===== src/rtl/pipe_reg_chain.sv =====
// pipe_reg_chain: elastic chain of DEPTH valid/ready register stages with
// bubble collapsing, stall hold, synchronous flush and a registered occupancy.
// Ports: clk, reset (async, active-low), flush, in_valid/in_ready/in_data,
//   out_valid/out_ready/out_data, occupancy (popcount of stage valids).
// Option: define PIPE_STALL_CNT_EN to add stall_cnt (saturating count of
//   cycles with out_valid=1 and out_ready=0; cleared only by reset).
module pipe_reg_chain #(
    parameter int WIDTH = 64,
    parameter int DEPTH = 3,
    localparam int OW = $clog2(DEPTH + 1)
) (
    input  logic             clk,
    input  logic             reset,
    input  logic             flush,
    input  logic             in_valid,
    output logic             in_ready,
    input  logic [WIDTH-1:0] in_data,
    output logic             out_valid,
    input  logic             out_ready,
    output logic [WIDTH-1:0] out_data,
    output logic [OW-1:0]    occupancy
`ifdef PIPE_STALL_CNT_EN
    ,
    output logic [31:0]      stall_cnt
`endif
);

    if (DEPTH < 1) begin : g_bad_depth
        $error("pipe_reg_chain: DEPTH must be >= 1");
    end

    logic [DEPTH-1:0] valid_q;
    logic [WIDTH-1:0] data_q [DEPTH];
    logic [DEPTH-1:0] rdy;
    logic [DEPTH-1:0] valid_d;
    logic [DEPTH-1:0] load;
    logic [OW-1:0]    occ_q;
    logic             all_v;

    function automatic logic [OW-1:0] popcnt(input logic [DEPTH-1:0] v);
        logic [OW-1:0] n;
        n = '0;
        for (int i = 0; i < DEPTH; i++) begin
            n = n + OW'(v[i]);
        end
        return n;
    endfunction

    // A stage can advance when it or any stage downstream holds a bubble,
    // or the consumer takes the last word. Flattened form of the ready
    // ripple rdy[i] = !valid[i] | rdy[i+1], rdy[DEPTH] = out_ready.
    always_comb begin
        rdy   = '0;
        all_v = 1'b1;
        for (int i = DEPTH - 1; i >= 0; i--) begin
            all_v  = all_v & valid_q[i];
            rdy[i] = out_ready | ~all_v;
        end
    end

    always_comb begin
        valid_d = valid_q;
        load    = '0;
        if (flush) begin
            valid_d = '0;
        end else begin
            for (int i = 0; i < DEPTH; i++) begin
                if (rdy[i]) begin
                    valid_d[i] = (i == 0) ? in_valid : valid_q[i-1];
                    load[i]    = valid_d[i];
                end
            end
        end
    end

    always_ff @(posedge clk or negedge reset) begin
        if (!reset) begin
            valid_q <= '0;
            occ_q   <= '0;
            for (int i = 0; i < DEPTH; i++) begin
                data_q[i] <= '0;
            end
        end else begin
            valid_q <= valid_d;
            occ_q   <= popcnt(valid_d);
            // Data only moves with a valid source; bubbles leave it as is.
            for (int i = 0; i < DEPTH; i++) begin
                if (load[i]) begin
                    data_q[i] <= (i == 0) ? in_data : data_q[i-1];
                end
            end
        end
    end

    assign in_ready  = rdy[0] & ~flush;
    assign out_valid = valid_q[DEPTH-1];
    assign out_data  = data_q[DEPTH-1];
    assign occupancy = occ_q;

`ifdef PIPE_STALL_CNT_EN
    always_ff @(posedge clk or negedge reset) begin
        if (!reset) begin
            stall_cnt <= '0;
        end else if (out_valid && !out_ready && stall_cnt != '1) begin
            stall_cnt <= stall_cnt + 32'd1;
        end
    end
`endif

endmodule


===== config.mk =====
export PLATFORM = ihp-sg13g2
export DESIGN_NAME = pipe_reg_chain
export DESIGN_NICKNAME = d
export VERILOG_FILES = /design/src/rtl/pipe_reg_chain.sv
export SDC_FILE = /design/constraint.sdc
export NUM_CORES = 1
export LEC_CHECK = 0
export BUFFER_PORTS_ARGS = -buffer_cell sg13g2_buf_2
export CAP_MARGIN = 20
export CELL_PAD_IN_SITES_DETAIL_PLACEMENT = 1
export CELL_PAD_IN_SITES_GLOBAL_PLACEMENT = 1
export CORE_ASPECT_RATIO = 2
export CORE_UTILIZATION = 52
export DETAILED_ROUTE_END_ITERATION = 10
export HOLD_SLACK_MARGIN = 0.02
export PLACE_DENSITY_LB_ADDON = 0.1
export SYNTH_ARGS = -nofsm -noshare
export SYNTH_HDL_FRONTEND = slang
export SYNTH_SLANG_ARGS = --single-unit

===== constraint.sdc =====
create_clock -name clk -period 2.16 [get_ports clk]
set_clock_uncertainty 0.05 [all_clocks]
set_input_delay 0.324 -clock clk [delete_from_list [all_inputs] [get_ports clk]]
set_output_delay 0.324 -clock clk [all_outputs]
set_load 0.02 [all_outputs]

After elaboration in Yosys (flattened, before gate mapping)
Cells that the tools add are included.

operators by class
  muxes and demuxes = 8
  add/subtract/negate cells = 2
  bitwise logic cells = 10

operators with widths
  operator                                number
  1-bit 2-to-1 mux                        6
  3-bit 2-to-1 mux                        2
  1-bit NOT                               4
  1-bit bitwise AND                       3
  1-bit bitwise OR                        3
  1-bit by 1-bit adder with 2-bit output  1
  2-bit by 1-bit adder with 2-bit output  1

storage, ports and cells
  output and inout port bits = 68
  bits in registers = 197
  input port bits = 69
  word-level logic and storage cells = 25

Longest topological paths before layout
Gate-level depths: netlist of run 1.

  word-level depth = 8
  gate-level depth with buffers = 6
  mapped depth without buffers = 3

Worst setup path after synthesis of run 1
OpenSTA, ideal clock, no wires.

  path type = input-to-reg
  start point = input out_ready
  end point = register data_q[109] in the netlist's numbering
  library setup time = 123 ps
  arrival = 1012 ps
  path buffers = 3
  stages on the path = 6
  setup slack = 975 ps
  cell sequence = nand2b_2 > buf_8 > o21ai_1 > buf_8 > buf_8 > mux2_2

on the way
  word-level cells in the longest chain between the ends = 3

ends and longest elaborated chain
  element                        line  RTL
  start, declared                19    input logic out_ready,
  1-bit bitwise OR               57    rdy[i] = out_ready | ~all_v;
  1-bit 2-to-1 mux               68    if (rdy[i]) begin
  3-bit 2-to-1 mux               64    if (flush) begin
  end signal, assigned by index  89    data_q[i] <= (i == 0) ? in_data : data_q[i-1];
  end, declared                  33    logic [WIDTH-1:0] data_q [DEPTH];

No other way between the ends.
A chain may end at the register's enable or synchronous reset.

Final worst setup path of run 1
  start point = register valid_q[1]
  end point = register data_q[167] in the netlist's numbering

on the way
  word-level cells in the longest chain between the ends = 6

ends and longest elaborated chain
  element                          line  RTL
  start, declared                  32    logic [DEPTH-1:0] valid_q;
  start signal, assigned           84    valid_q <= valid_d;
  1-bit bitwise AND (2 in series)  56    all_v = all_v & valid_q[i];
  1-bit NOT                        57
  1-bit bitwise OR                 57
  1-bit 2-to-1 mux                 68
  3-bit 2-to-1 mux                 64

No other way between the ends.

==> flow_metrics.py, run 1 <==
metrics = {
    "die": {
        "floorplan.die_area_sq_um": 41550,
        "core_sq_um": 27560,
        "initial_utilization_pct": 52.68,
        "top_level_ports": 137,
        "overall_die_height_um": 271.3,
        "dieWidth_um": 153.2,
        "row_count": 62,
        "tapCellCount": 0,
    },
    "placed_design": {
        "finalWeightedCongestion": 0.5230,
        "dp_hpwl_um": 18230,
        "postPlaceCellArea_sq_um": 15300,
        "quantity_of_i_o_buffers_inserted_on_ports": 136,
    },
    "setup_path": {
        "worstSetupEndpointType": "register",
        "crit_fanout": 8,
        "cp_arrival_ns": 1.62,
        "cp_slowest_stage_delay_ns": 0.26,
        "timing.critical_path.from_type": "register",
        "cp_slowest_cell": "sg13g2_dfrbpq_1",
        "crit_chain": "nand2_1 > o21ai_1 > buf_2 > buf_1 > mux2_1",
        "critical_path.n_buffers_inverters": 2,
        "crit_required_ns": 2.36,
        "critical-path-top-delay-family": "buffers and inverters",
        "worstSetupPathType": "reg -> reg",
    },
    "synth": {
        "syn-cell-area_sq_um": 14520,
        "synthesis.yosys.warnings": 1,
        "number_of_cells_produced_by_synthesis": 506,
        "synth.largest_area_cell": "sg13g2_dfrbpq_1",
        "postSynthNetCount": 575,
        "synthesis.area_per_instance_sq_um": 28.69,
        "netlist_top_cells_area": "sg13g2_dfrbpq_1 (66%), sg13g2_mux2_1 (18%), sg13g2_mux2_2 (7.0%), sg13g2_buf_8 (3.7%), sg13g2_buf_1 (3.2%)",
        "synth_seq_area_share_pct": 66.47,
        "synth_cell_type_count": 20,
        "post-synth-top-area-fraction_pct": 66.47,
        "main_synth_ff_type": "sg13g2_dfrbpq_1",
        "synth-seq-cells": 197,
    },
    "clocking": {
        "num_clock_sinks": 197,
        "cts_buffers": 49,
        "cts_max_path_buffers": 3,
        "tritoncts": "built",
        "postCtsSetupRepairBufs": 0,
        "ctsHtreeMaxLevel": 5,
        "post_cts_resized": 0,
        "clk_pin_slew_ns": 0.03,
        "cts.root.buffer_cell": "sg13g2_buf_8",
        "post_cts_hold_buffer_count": 0,
        "clkLatencyLatePin_ns": 0.37,
    },
    "drt": {
        "drt-initial-drc-count": 138,
        "dr_total_vias": 4147,
        "drc": 0,
        "number_of_vias_per_cell": 6.108,
        "dr.pass1.iters": 3,
        "wire_per_inst_um": 35.26,
        "detail_route.wirelength_um": 23940,
        "ant_nets": 0,
    },
    "status": {
        "violations": "fanout limit",
        "outcome": "finished, violations left",
    },
    "cells_and_area": {
        "nFillCells": 1463,
        "most-common-layout-cells": "sg13g2_dfrbpq_1 (197), sg13g2_buf_2 (142), sg13g2_mux2_1 (141)",
        "areaGrowthSynthToFinish_pct": 15.90,
        "leading_cell_type_in_the_layout_fill_and_taps_excluded": "sg13g2_dfrbpq_1",
        "insertedDiodeCount": 0,
        "nets": 745,
        "layout-drive-gt1-share_pct": 36.38,
        "design_area_sq_um": 16830,
    },
    "sta": {
        "final_critical_path_share_of_the_clock_period_pct": 65.68,
        "max_slew.worst_pin.slew_ns": 0.2615,
        "maxSlewHeadroom_pct": 89.57,
        "final.setup.tns_ns": 0,
        "fin_hold_ws_ns": 0.04208,
        "finalHoldViolCount": 0,
        "setup_viol": 0,
        "clock.fmax_ghz": 0.7049,
        "finalWorstPathRequiredPeriod_ns": 1.419,
        "rsz_0062_raised_after_global_routing": "no",
        "finalMaxSlewViolations": 0,
        "drv_fanout": 1,
    },
    "min_path": {
        "worstHoldPathType": "in -> reg",
    },
    "pwr": {
        "totalPowerFinal_uw": 11390,
        "vdd.ir_drop.worst_uv": 6354,
        "power_leakage_uw": 0.7647,
        "power_density_nw_per_um2": 677.0,
    },
    "global_routing": {
        "grt_max_degree": 17,
        "globalRouteTotalUtil_pct": 7.997,
        "globalRoute.totalOverflow": 0,
        "first_global_vias": 4881,
        "grt_pass1_wl_um": 36750,
        "number_of_antenna_violations_at_the_first_check_in_global_routing": 0,
    },
    "flow_run": {
        "maxCapViolations": 0,
    },
}
[layout make-up]
class	count	area [sq um]	share of cell area, %
flip-flops and latches	197	9651	57.35
clock inverters	5	27.22	0.1617
inverters	3	16.33	0.09705
multi-input cells	218	3830	22.76
clock buffers	49	1504	8.939
repair buffers	207	1798	10.69
[flip-flops by register name, indices dropped and copies added (netlist names)]
register   count
out_data      64
data_q       128
occupancy      2
valid_q        3
[path summary, 6_finish.rpt]
path	start	end	slack (ns)	cells after the start
max	valid_q[1]$_DFF_PN0_	data_q[167]$_DFFE_PN0P_	0.74	5
min	flush	valid_q[0]$_DFF_PN0_	0.04	2
max reg2reg	valid_q[1]$_DFF_PN0_	data_q[167]$_DFFE_PN0P_	0.74	5
min reg2reg	data_q[98]$_DFFE_PN0P_	out_data[34]$_DFFE_PN0P_	0.27	1
max in group asynchronous	reset	out_data[22]$_DFFE_PN0P_	1.11	4
min in group asynchronous	reset	data_q[187]$_DFFE_PN0P_	0.19	1
[Yosys cell counts, drive strengths merged, types with 2 or more instances]
| master | number |
|---|---|
| a21oi | 3 |
| buf | 88 |
| dfrbpq | 197 |
| inv | 3 |
| mux2 | 192 |
| nand3 | 3 |
| nand3b | 2 |
| nor2 | 3 |
| nor2b | 4 |
| o21ai | 3 |
| or2 | 2 |
[metrics by stage]
stage,std cells,worst slack [ns],util (%)
floorplan,506,0.9749,-
global placement,625,0.5297,55.50
detailed placement,625,0.5216,55.50
CTS,679,0.7249,61.05
global route,679,0.6103,61.05
finish,679,0.7414,61.05
[where the power goes]
part	switching (uW)	internal, uW
Combinational	669	839
Sequential	368	6230
Clock	1080	2200
Total	2120	9270
[kinds of logic (layout without fill, tap and decap cells)]
kind of cell,after synthesis,count (layout),synth area share (%)
AO/OA/AOI/OAI,7,7,0.4749
XOR/XNOR,1,1,0.09998
buffers and inverters,91,264,7.148
flip-flops,197,197,66.47
multiplexers,192,192,24.63
AND/OR/NAND/NOR,18,18,1.175
[per-layer routing]
metal / wire (um) / vias to the layer above / global-route usage (%)
Metal5: 0 / - / 0
Metal1: - / 2213 / -
Metal4: 18 / 0 / 0
Metal3: 10820 / 8 / 12.47
Metal2: 13110 / 1926 / 20.47
No activity file was read; power rests on OpenSTA's default activity.
==> run 2: changes to the inputs <==
--- a/config.mk
+++ b/config.mk
@@ -5,12 +5,13 @@
 export SDC_FILE = /design/constraint.sdc
 export NUM_CORES = 1
 export LEC_CHECK = 0
+export ABC_AREA = 1
 export BUFFER_PORTS_ARGS = -buffer_cell sg13g2_buf_2
 export CAP_MARGIN = 20
 export CELL_PAD_IN_SITES_DETAIL_PLACEMENT = 1
 export CELL_PAD_IN_SITES_GLOBAL_PLACEMENT = 1
 export CORE_ASPECT_RATIO = 2
-export CORE_UTILIZATION = 52
+export CORE_UTILIZATION = 46
 export DETAILED_ROUTE_END_ITERATION = 10
 export HOLD_SLACK_MARGIN = 0.02
 export PLACE_DENSITY_LB_ADDON = 0.1
==> constraint.sdc (replaced) <==
create_clock -name clk -period 1.33 [get_ports clk]
set_clock_uncertainty 0.05 [all_clocks]
set_input_delay 0.1995 -clock clk [delete_from_list [all_inputs] [get_ports clk]]
set_output_delay 0.1995 -clock clk [all_outputs]
set_load 0.02 [all_outputs]
==> flow_metrics.py, run 2 <==
metrics = {
    "synth": {
        "netlist_top_cells_area": "sg13g2_dfrbpq_1 (64%), sg13g2_o21ai_1 (5.1%), sg13g2_mux2_1 (5.0%), sg13g2_a21oi_2 (4.0%), sg13g2_nand2_1 (3.5%)",
        "synth_seq_area_share_pct": 63.56,
        "synth.top_cells.by_count": "sg13g2_dfrbpq_1 (197), sg13g2_inv_1 (92), sg13g2_o21ai_1 (86)",
        "postSynthNetCount": 827,
        "synthesis.area_per_instance_sq_um": 20.03,
        "synth-seq-cells": 197,
        "post-synth-top-area-fraction_pct": 63.56,
        "number_of_cells_produced_by_synthesis": 758,
        "main_synth_ff_type": "sg13g2_dfrbpq_1",
        "synth.largest_area_cell": "sg13g2_dfrbpq_1",
        "synth_cell_type_count": 20,
        "synthesis.yosys.warnings": 1,
        "yosys.cell_count.top_type": "sg13g2_dfrbpq_1",
        "syn-cell-area_sq_um": 15180,
    },
    "cells_and_area": {
        "fin_util_pct": 58.52,
        "most-common-layout-cells": "sg13g2_dfrbpq_1 (196), sg13g2_buf_2 (160), sg13g2_inv_1 (97)",
        "registers.top_by_ff_count": "data_q",
        "nFillCells": 1949,
        "leading_cell_type_in_the_layout_fill_and_taps_excluded": "sg13g2_dfrbpq_1",
        "insertedDiodeCount": 0,
        "layout-drive-gt1-share_pct": 32.42,
        "areaGrowthSynthToFinish_pct": 25.10,
        "largest_reg_flops": 128,
        "nets": 1093,
    },
    "sta": {
        "setup_viol": 0,
        "clock.fmax_ghz": 0.7956,
        "maxSlewHeadroom_pct": 90.53,
        "max_slew.worst_pin.slew_ns": 0.2375,
        "finalWorstPathRequiredPeriod_ns": 1.257,
        "drv_fanout": 1,
        "final_critical_path_share_of_the_clock_period_pct": 94.50,
        "final_setup_slack_of_the_worst_path_ns": 0.07309,
        "finalMaxSlewViolations": 0,
        "finalHoldViolCount": 0,
    },
    "setup_path": {
        "crit_fanout": 8,
        "crit_required_ns": 1.52,
        "timing.critical_path.from_type": "input pin",
        "r2r_slack_ns": 0.08,
        "cp_arrival_ns": 1.44,
        "worstSetupPathType": "in -> reg",
        "worstSetupEndpointType": "register",
        "r2r_cells": 9,
    },
    "clocking": {
        "postCtsSetupRepairBufs": 0,
        "cts_buffers": 49,
        "clk_pin_slew_ns": 0.03,
        "cts.root.buffer_cell": "sg13g2_buf_8",
        "tritoncts": "built",
        "clkLatencyLatePin_ns": 0.37,
        "num_clock_sinks": 197,
        "ctsHtreeMaxLevel": 5,
        "cts_max_path_buffers": 3,
    },
    "die": {
        "initial_utilization_pct": 46.78,
        "floorplan.die_area_sq_um": 47720,
        "row_count": 67,
        "tapCellCount": 0,
        "overall_die_height_um": 291.9,
        "dieWidth_um": 163.5,
        "core_sq_um": 32460,
        "top_level_ports": 137,
    },
    "drt": {
        "dr.pass1.iters": 4,
        "detail_route.wirelength_um": 27480,
        "drc": 0,
        "ant_nets": 0,
        "drt-initial-drc-count": 216,
        "number_of_vias_per_cell": 5.475,
        "dr_total_vias": 5623,
        "wire_per_inst_um": 26.76,
    },
    "flow_run": {
        "maxCapViolations": 0,
    },
    "global_routing": {
        "globalRouteTotalUtil_pct": 8.061,
        "first_global_vias": 6472,
        "number_of_antenna_violations_at_the_first_check_in_global_routing": 0,
        "grt_max_degree": 17,
        "globalRoute.totalOverflow": 0,
        "grt_pass1_wl_um": 43990,
    },
    "pwr": {
        "internal-power_uw": 14110,
        "combPwrFrac_pct": 12.4,
        "power_density_nw_per_um2": 917.9,
        "power_leakage_uw": 0.9138,
        "power_switching_share_pct": 19.03,
        "clock_power_share_pct": 30.6,
        "total_switching_power_uw": 3318,
        "power.share.sequential_pct": 57.0,
        "vdd.ir_drop.worst_uv": 14900,
    },
    "placed_design": {
        "quantity_of_i_o_buffers_inserted_on_ports": 136,
        "finalWeightedCongestion": 0.5062,
        "dp_hpwl_um": 20640,
        "detailedPlace.worstSlack_ns": -0.1731,
    },
    "status": {
        "outcome": "finished, violations left",
        "violations": "fanout limit",
    },
    "min_path": {
        "worstHoldPathType": "in -> reg",
        "holdPathStages": 4,
    },
}
==> run 2: cell types whose count changed after synthesis, moves of 23 or more <==
| cell | before | now |
|---|---|---|
| sg13g2_mux2_2 | 51 | 0 |
| sg13g2_nand2_2 | 0 | 23 |
| sg13g2_nor2_1 | 3 | 31 |
| sg13g2_inv_1 | 3 | 92 |
| sg13g2_mux2_1 | 141 | 42 |
| sg13g2_nor2_2 | 0 | 35 |
| sg13g2_a21oi_2 | 0 | 42 |
| sg13g2_nand2_1 | 1 | 74 |
| sg13g2_o21ai_1 | 3 | 86 |
==> run 2: through the flow <==
stage | power (uW) | cells | area (sq um) | TNS (ns) | hold slack, ns
2_1_floorplan | 11290 | 758 | 15180 | 0 | 0.2022
3_3_place_gp | 11960 | 906 | 16350 | 0 | 0.2283
3_5_place_dp | 12070 | 908 | 16360 | -0.7145 | 0.2311
4_1_cts | 17590 | 1027 | 18980 | 0 | 0.07548
5_1_grt | 18090 | 1027 | 18990 | -0.0007675 | 0.09429
6_report | 17430 | 1027 | 18990 | 0 | 0.09864
==> run 2: timing repair <==
action,CTS,global route
hold endpoints to repair,68,0
hold buffers,66,0
setup endpoints to repair,5,22
gates resized for setup,3,4
==> run 2: cell families after synthesis <==
kind of cell / Yosys count / synth area share (%)
AO/OA/AOI/OAI: 152 / 10.59
buffers and inverters: 197 / 11.21
flip-flops: 197 / 63.56
multiplexers: 42 / 5.019
AND/OR/NAND/NOR: 170 / 9.620
==> run 2: worst paths after layout <==
check | start | endpoint
max | flush | data_q[174]$_DFFE_PN0P_
min | out_ready | valid_q[1]$_DFF_PN0_
max reg2reg | valid_q[2]$_DFF_PN0_ | data_q[174]$_DFFE_PN0P_
min reg2reg | data_q[95]$_DFFE_PN0P_ | data_q[95]$_DFFE_PN0P_
max in group asynchronous | reset | out_data[58]$_DFFE_PN0P_
min in group asynchronous | reset | out_data[41]$_DFFE_PN0P_
==> run 2: per-layer routing <==
metal | routed length [um] | up-vias | part of all wire [%] | global-route usage (%)
Metal4 | 220 | 2 | 0.80 | 0.1212
Metal5 | 5 | - | 0.018 | 0
Metal2 | 15850 | 2537 | 58 | 20.82
Metal3 | 11410 | 40 | 42 | 12.11
Metal1 | - | 3044 | - | -
==> run 2: power by group through the flow <==
stage	registers, uW	clock network [uW]	logic, uW
after floorplan	9830	0	1460
after global placement	9970	0	1980
after detailed placement	10000	0	2060
after CTS	9950	5430	2200
after global routing	10000	5670	2380
final	9930	5340	2160
==> run 2: area by class of cell <==
class                   instances  area (sq um)  area share [%]
clock buffers                  49          1504           7.919
clock inverters                 5         27.22          0.1433
inverters                      94         518.9           2.732
multi-input cells             364          3830           20.17
flip-flops and latches        197          9653           50.82
repair buffers                318          3460           18.22
==> run 2: critical path, cell delays in order <==
cell and delay, ns:
sg13g2_dlygate4sd3_1 0.36, sg13g2_buf_2 0.10, sg13g2_inv_2 0.06, sg13g2_and2_2 0.13, sg13g2_nand2_2 0.15, sg13g2_buf_8 0.13
sg13g2_buf_4 0.11, sg13g2_buf_1 0.11, sg13g2_o21ai_1 0.10
==> run 3: changes to the inputs <==
--- a/config.mk
+++ b/config.mk
@@ -8,13 +8,11 @@
 export ABC_AREA = 1
 export BUFFER_PORTS_ARGS = -buffer_cell sg13g2_buf_2
 export CAP_MARGIN = 20
-export CELL_PAD_IN_SITES_DETAIL_PLACEMENT = 1
-export CELL_PAD_IN_SITES_GLOBAL_PLACEMENT = 1
 export CORE_ASPECT_RATIO = 2
-export CORE_UTILIZATION = 46
+export CORE_UTILIZATION = 56
 export DETAILED_ROUTE_END_ITERATION = 10
 export HOLD_SLACK_MARGIN = 0.02
-export PLACE_DENSITY_LB_ADDON = 0.1
+export PLACE_DENSITY = 0.82
 export SYNTH_ARGS = -nofsm -noshare
 export SYNTH_HDL_FRONTEND = slang
 export SYNTH_SLANG_ARGS = --single-unit
==> flow_metrics.py, run 3 (same netlist as run 2, synthesis figures left out) <==
metrics = {
    "cells_and_area": {
        "nFillCells": 1071,
        "layout-drive-gt1-share_pct": 32.61,
        "insertedDiodeCount": 0,
        "largest_reg_flops": 128,
        "most-common-layout-cells": "sg13g2_dfrbpq_1 (196), sg13g2_buf_2 (157), sg13g2_inv_1 (97)",
        "leading_cell_type_in_the_layout_fill_and_taps_excluded": "sg13g2_dfrbpq_1",
        "nets": 1078,
        "areaGrowthSynthToFinish_pct": 24.52,
        "fin_util_pct": 70.59,
        "registers.top_by_ff_count": "data_q",
    },
    "die": {
        "core_sq_um": 26780,
        "top_level_ports": 137,
        "tapCellCount": 0,
        "floorplan.die_area_sq_um": 40560,
        "row_count": 61,
        "dieWidth_um": 151.4,
        "initial_utilization_pct": 56.69,
        "overall_die_height_um": 267.9,
    },
    "clocking": {
        "ctsHtreeMaxLevel": 5,
        "tritoncts": "built",
        "clk_pin_slew_ns": 0.03,
        "cts_buffers": 49,
        "cts.root.buffer_cell": "sg13g2_buf_8",
        "num_clock_sinks": 197,
        "clkLatencyLatePin_ns": 0.37,
        "cts_max_path_buffers": 3,
        "postCtsSetupRepairBufs": 0,
    },
    "setup_path": {
        "crit-reg2reg-capture": "data_q[133]$_DFFE_PN0P_",
        "r2r_cells": 9,
        "cp_arrival_ns": 1.41,
        "worstSetupPathType": "in -> reg",
        "crit_required_ns": 1.51,
        "crit_fanout": 8,
        "timing.critical_path.from_type": "input pin",
        "worstReg2RegStart": "valid_q[2]$_DFF_PN0_",
        "worstSetupEndpointType": "register",
        "r2r_slack_ns": 0.14,
    },
    "sta": {
        "rsz_0062_raised_after_global_routing": "no",
        "clock.fmax_ghz": 0.8085,
        "final.setup.tns_ns": 0,
        "maxSlewHeadroom_pct": 90.22,
        "setup_viol": 0,
        "final_setup_slack_of_the_worst_path_ns": 0.09316,
        "finalMaxSlewViolations": 0,
        "finalHoldViolCount": 0,
        "drv_fanout": 1,
        "finalWorstPathRequiredPeriod_ns": 1.237,
        "max_slew.worst_pin.slew_ns": 0.2453,
        "final_critical_path_share_of_the_clock_period_pct": 93.00,
    },
    "global_routing": {
        "globalRoute.totalOverflow": 0,
        "grt_pass1_wl_um": 41410,
        "globalRouteTotalUtil_pct": 8.797,
        "grt_max_degree": 17,
        "number_of_antenna_violations_at_the_first_check_in_global_routing": 0,
        "first_global_vias": 6066,
    },
    "flow_run": {
        "maxCapViolations": 0,
    },
    "placed_design": {
        "finalWeightedCongestion": 0.5202,
        "quantity_of_i_o_buffers_inserted_on_ports": 136,
        "detailedPlace.worstSlack_ns": 0.1250,
        "dp_hpwl_um": 18050,
    },
    "pwr": {
        "power_density_nw_per_um2": 921.6,
        "clock_power_share_pct": 30.7,
        "internal-power_uw": 14110,
        "combPwrFrac_pct": 12.4,
        "total_switching_power_uw": 3312,
        "vdd.ir_drop.worst_uv": 31050,
        "power_switching_share_pct": 19.01,
        "power_leakage_uw": 0.6803,
        "power.share.sequential_pct": 57.0,
    },
    "drt": {
        "wire_per_inst_um": 25.69,
        "dr_total_vias": 5609,
        "number_of_vias_per_cell": 5.542,
        "ant_nets": 0,
        "drc": 0,
        "dr.pass1.iters": 4,
        "drt-initial-drc-count": 258,
        "detail_route.wirelength_um": 26000,
    },
    "status": {
        "outcome": "finished, violations left",
        "violations": "fanout limit",
    },
    "min_path": {
        "holdPathStages": 3,
        "min_from": "in_valid",
        "worstHoldPathType": "in -> reg",
        "worst_hold_path.endpoint": "valid_q[0]$_DFF_PN0_",
    },
}
[run 3: cell types whose count changed in the layout (fill, tap and decap cells not counted)]
| cell | change |
|---|---|
| sg13g2_buf_2 | -3 |
| sg13g2_dlygate4sd3_1 | -1 |
| sg13g2_buf_4 | -4 |
| sg13g2_buf_1 | -11 |
| sg13g2_buf_8 | +4 |
[run 3: per-layer routing]
metal	up-vias	part of all wire, %	track usage [%]	wire (um)
Metal1	3011	-	-	-
Metal5	-	0	0	0
Metal4	0	1.1	0.03344	279
Metal3	61	41	12.61	10650
Metal2	2537	58	23.93	15070
[run 3: worst max-delay path: stages]
cell and delay (ns):
sg13g2_dlygate4sd3_1 0.36, sg13g2_buf_2 0.09, sg13g2_inv_2 0.06, sg13g2_nand3_1 0.20, sg13g2_buf_8 0.15, sg13g2_buf_8 0.09, sg13g2_buf_1 0.14, sg13g2_o21ai_1 0.12
[run 3: power by group through the flow]
stage | Sequential, uW | Combinational, uW | Clock, uW
floorplan | 9830 | 1460 | 0
global placement | 9970 | 1970 | 0
detailed placement | 9990 | 2030 | 0
CTS | 9940 | 2160 | 5390
global route | 10000 | 2350 | 5650
finish | 9930 | 2150 | 5350
[run 3: through the flow]
| stage | power [uW] | hold WS, ns | cells | cell area, sq um |
|---|---|---|---|---|
| floorplan | 11290 | 0.2022 | 758 | 15180 |
| global placement | 11940 | 0.2259 | 893 | 16310 |
| detailed placement | 12020 | 0.2309 | 893 | 16310 |
| CTS | 17490 | 0.02027 | 1012 | 18900 |
| global route | 18010 | 0.02617 | 1012 | 18910 |
| finish | 17420 | 0.03765 | 1012 | 18910 |
[run 3: layout make-up]
cell class | instances | area (sq um) | area share [%]
multi-input cells | 364 | 3830 | 20.26
inverters | 94 | 518.9 | 2.745
flip-flops and latches | 197 | 9653 | 51.06
clock inverters | 5 | 27.22 | 0.1440
repair buffers | 303 | 3373 | 17.84
clock buffers | 49 | 1504 | 7.956
[run 3: what timing repair did]
action | CTS | global route
setup endpoints to repair | 0 | 1
hold buffers | 65 | 0
gates resized for setup | 0 | 1
endpoints found under the hold margin | 68 | 0
[run 3: worst max path at each step]
stage	start	endpoint	slack (ns)	cells after the start
after global routing	valid_q[2]$_DFF_PN0_	in_ready	0.02	5
after global placement	out_ready	data_q[65]$_DFFE_PN0P_	0.15	8
after CTS	valid_q[2]$_DFF_PN0_	in_ready	0.04	5
final	flush	data_q[88]$_DFFE_PN0P_	0.09	8
after detailed placement	out_ready	data_q[123]$_DFFE_PN0P_	0.12	9
after floorplan	valid_q[2]$_DFF_PN0_	data_q[183]$_DFFE_PN0P_	0.23	9
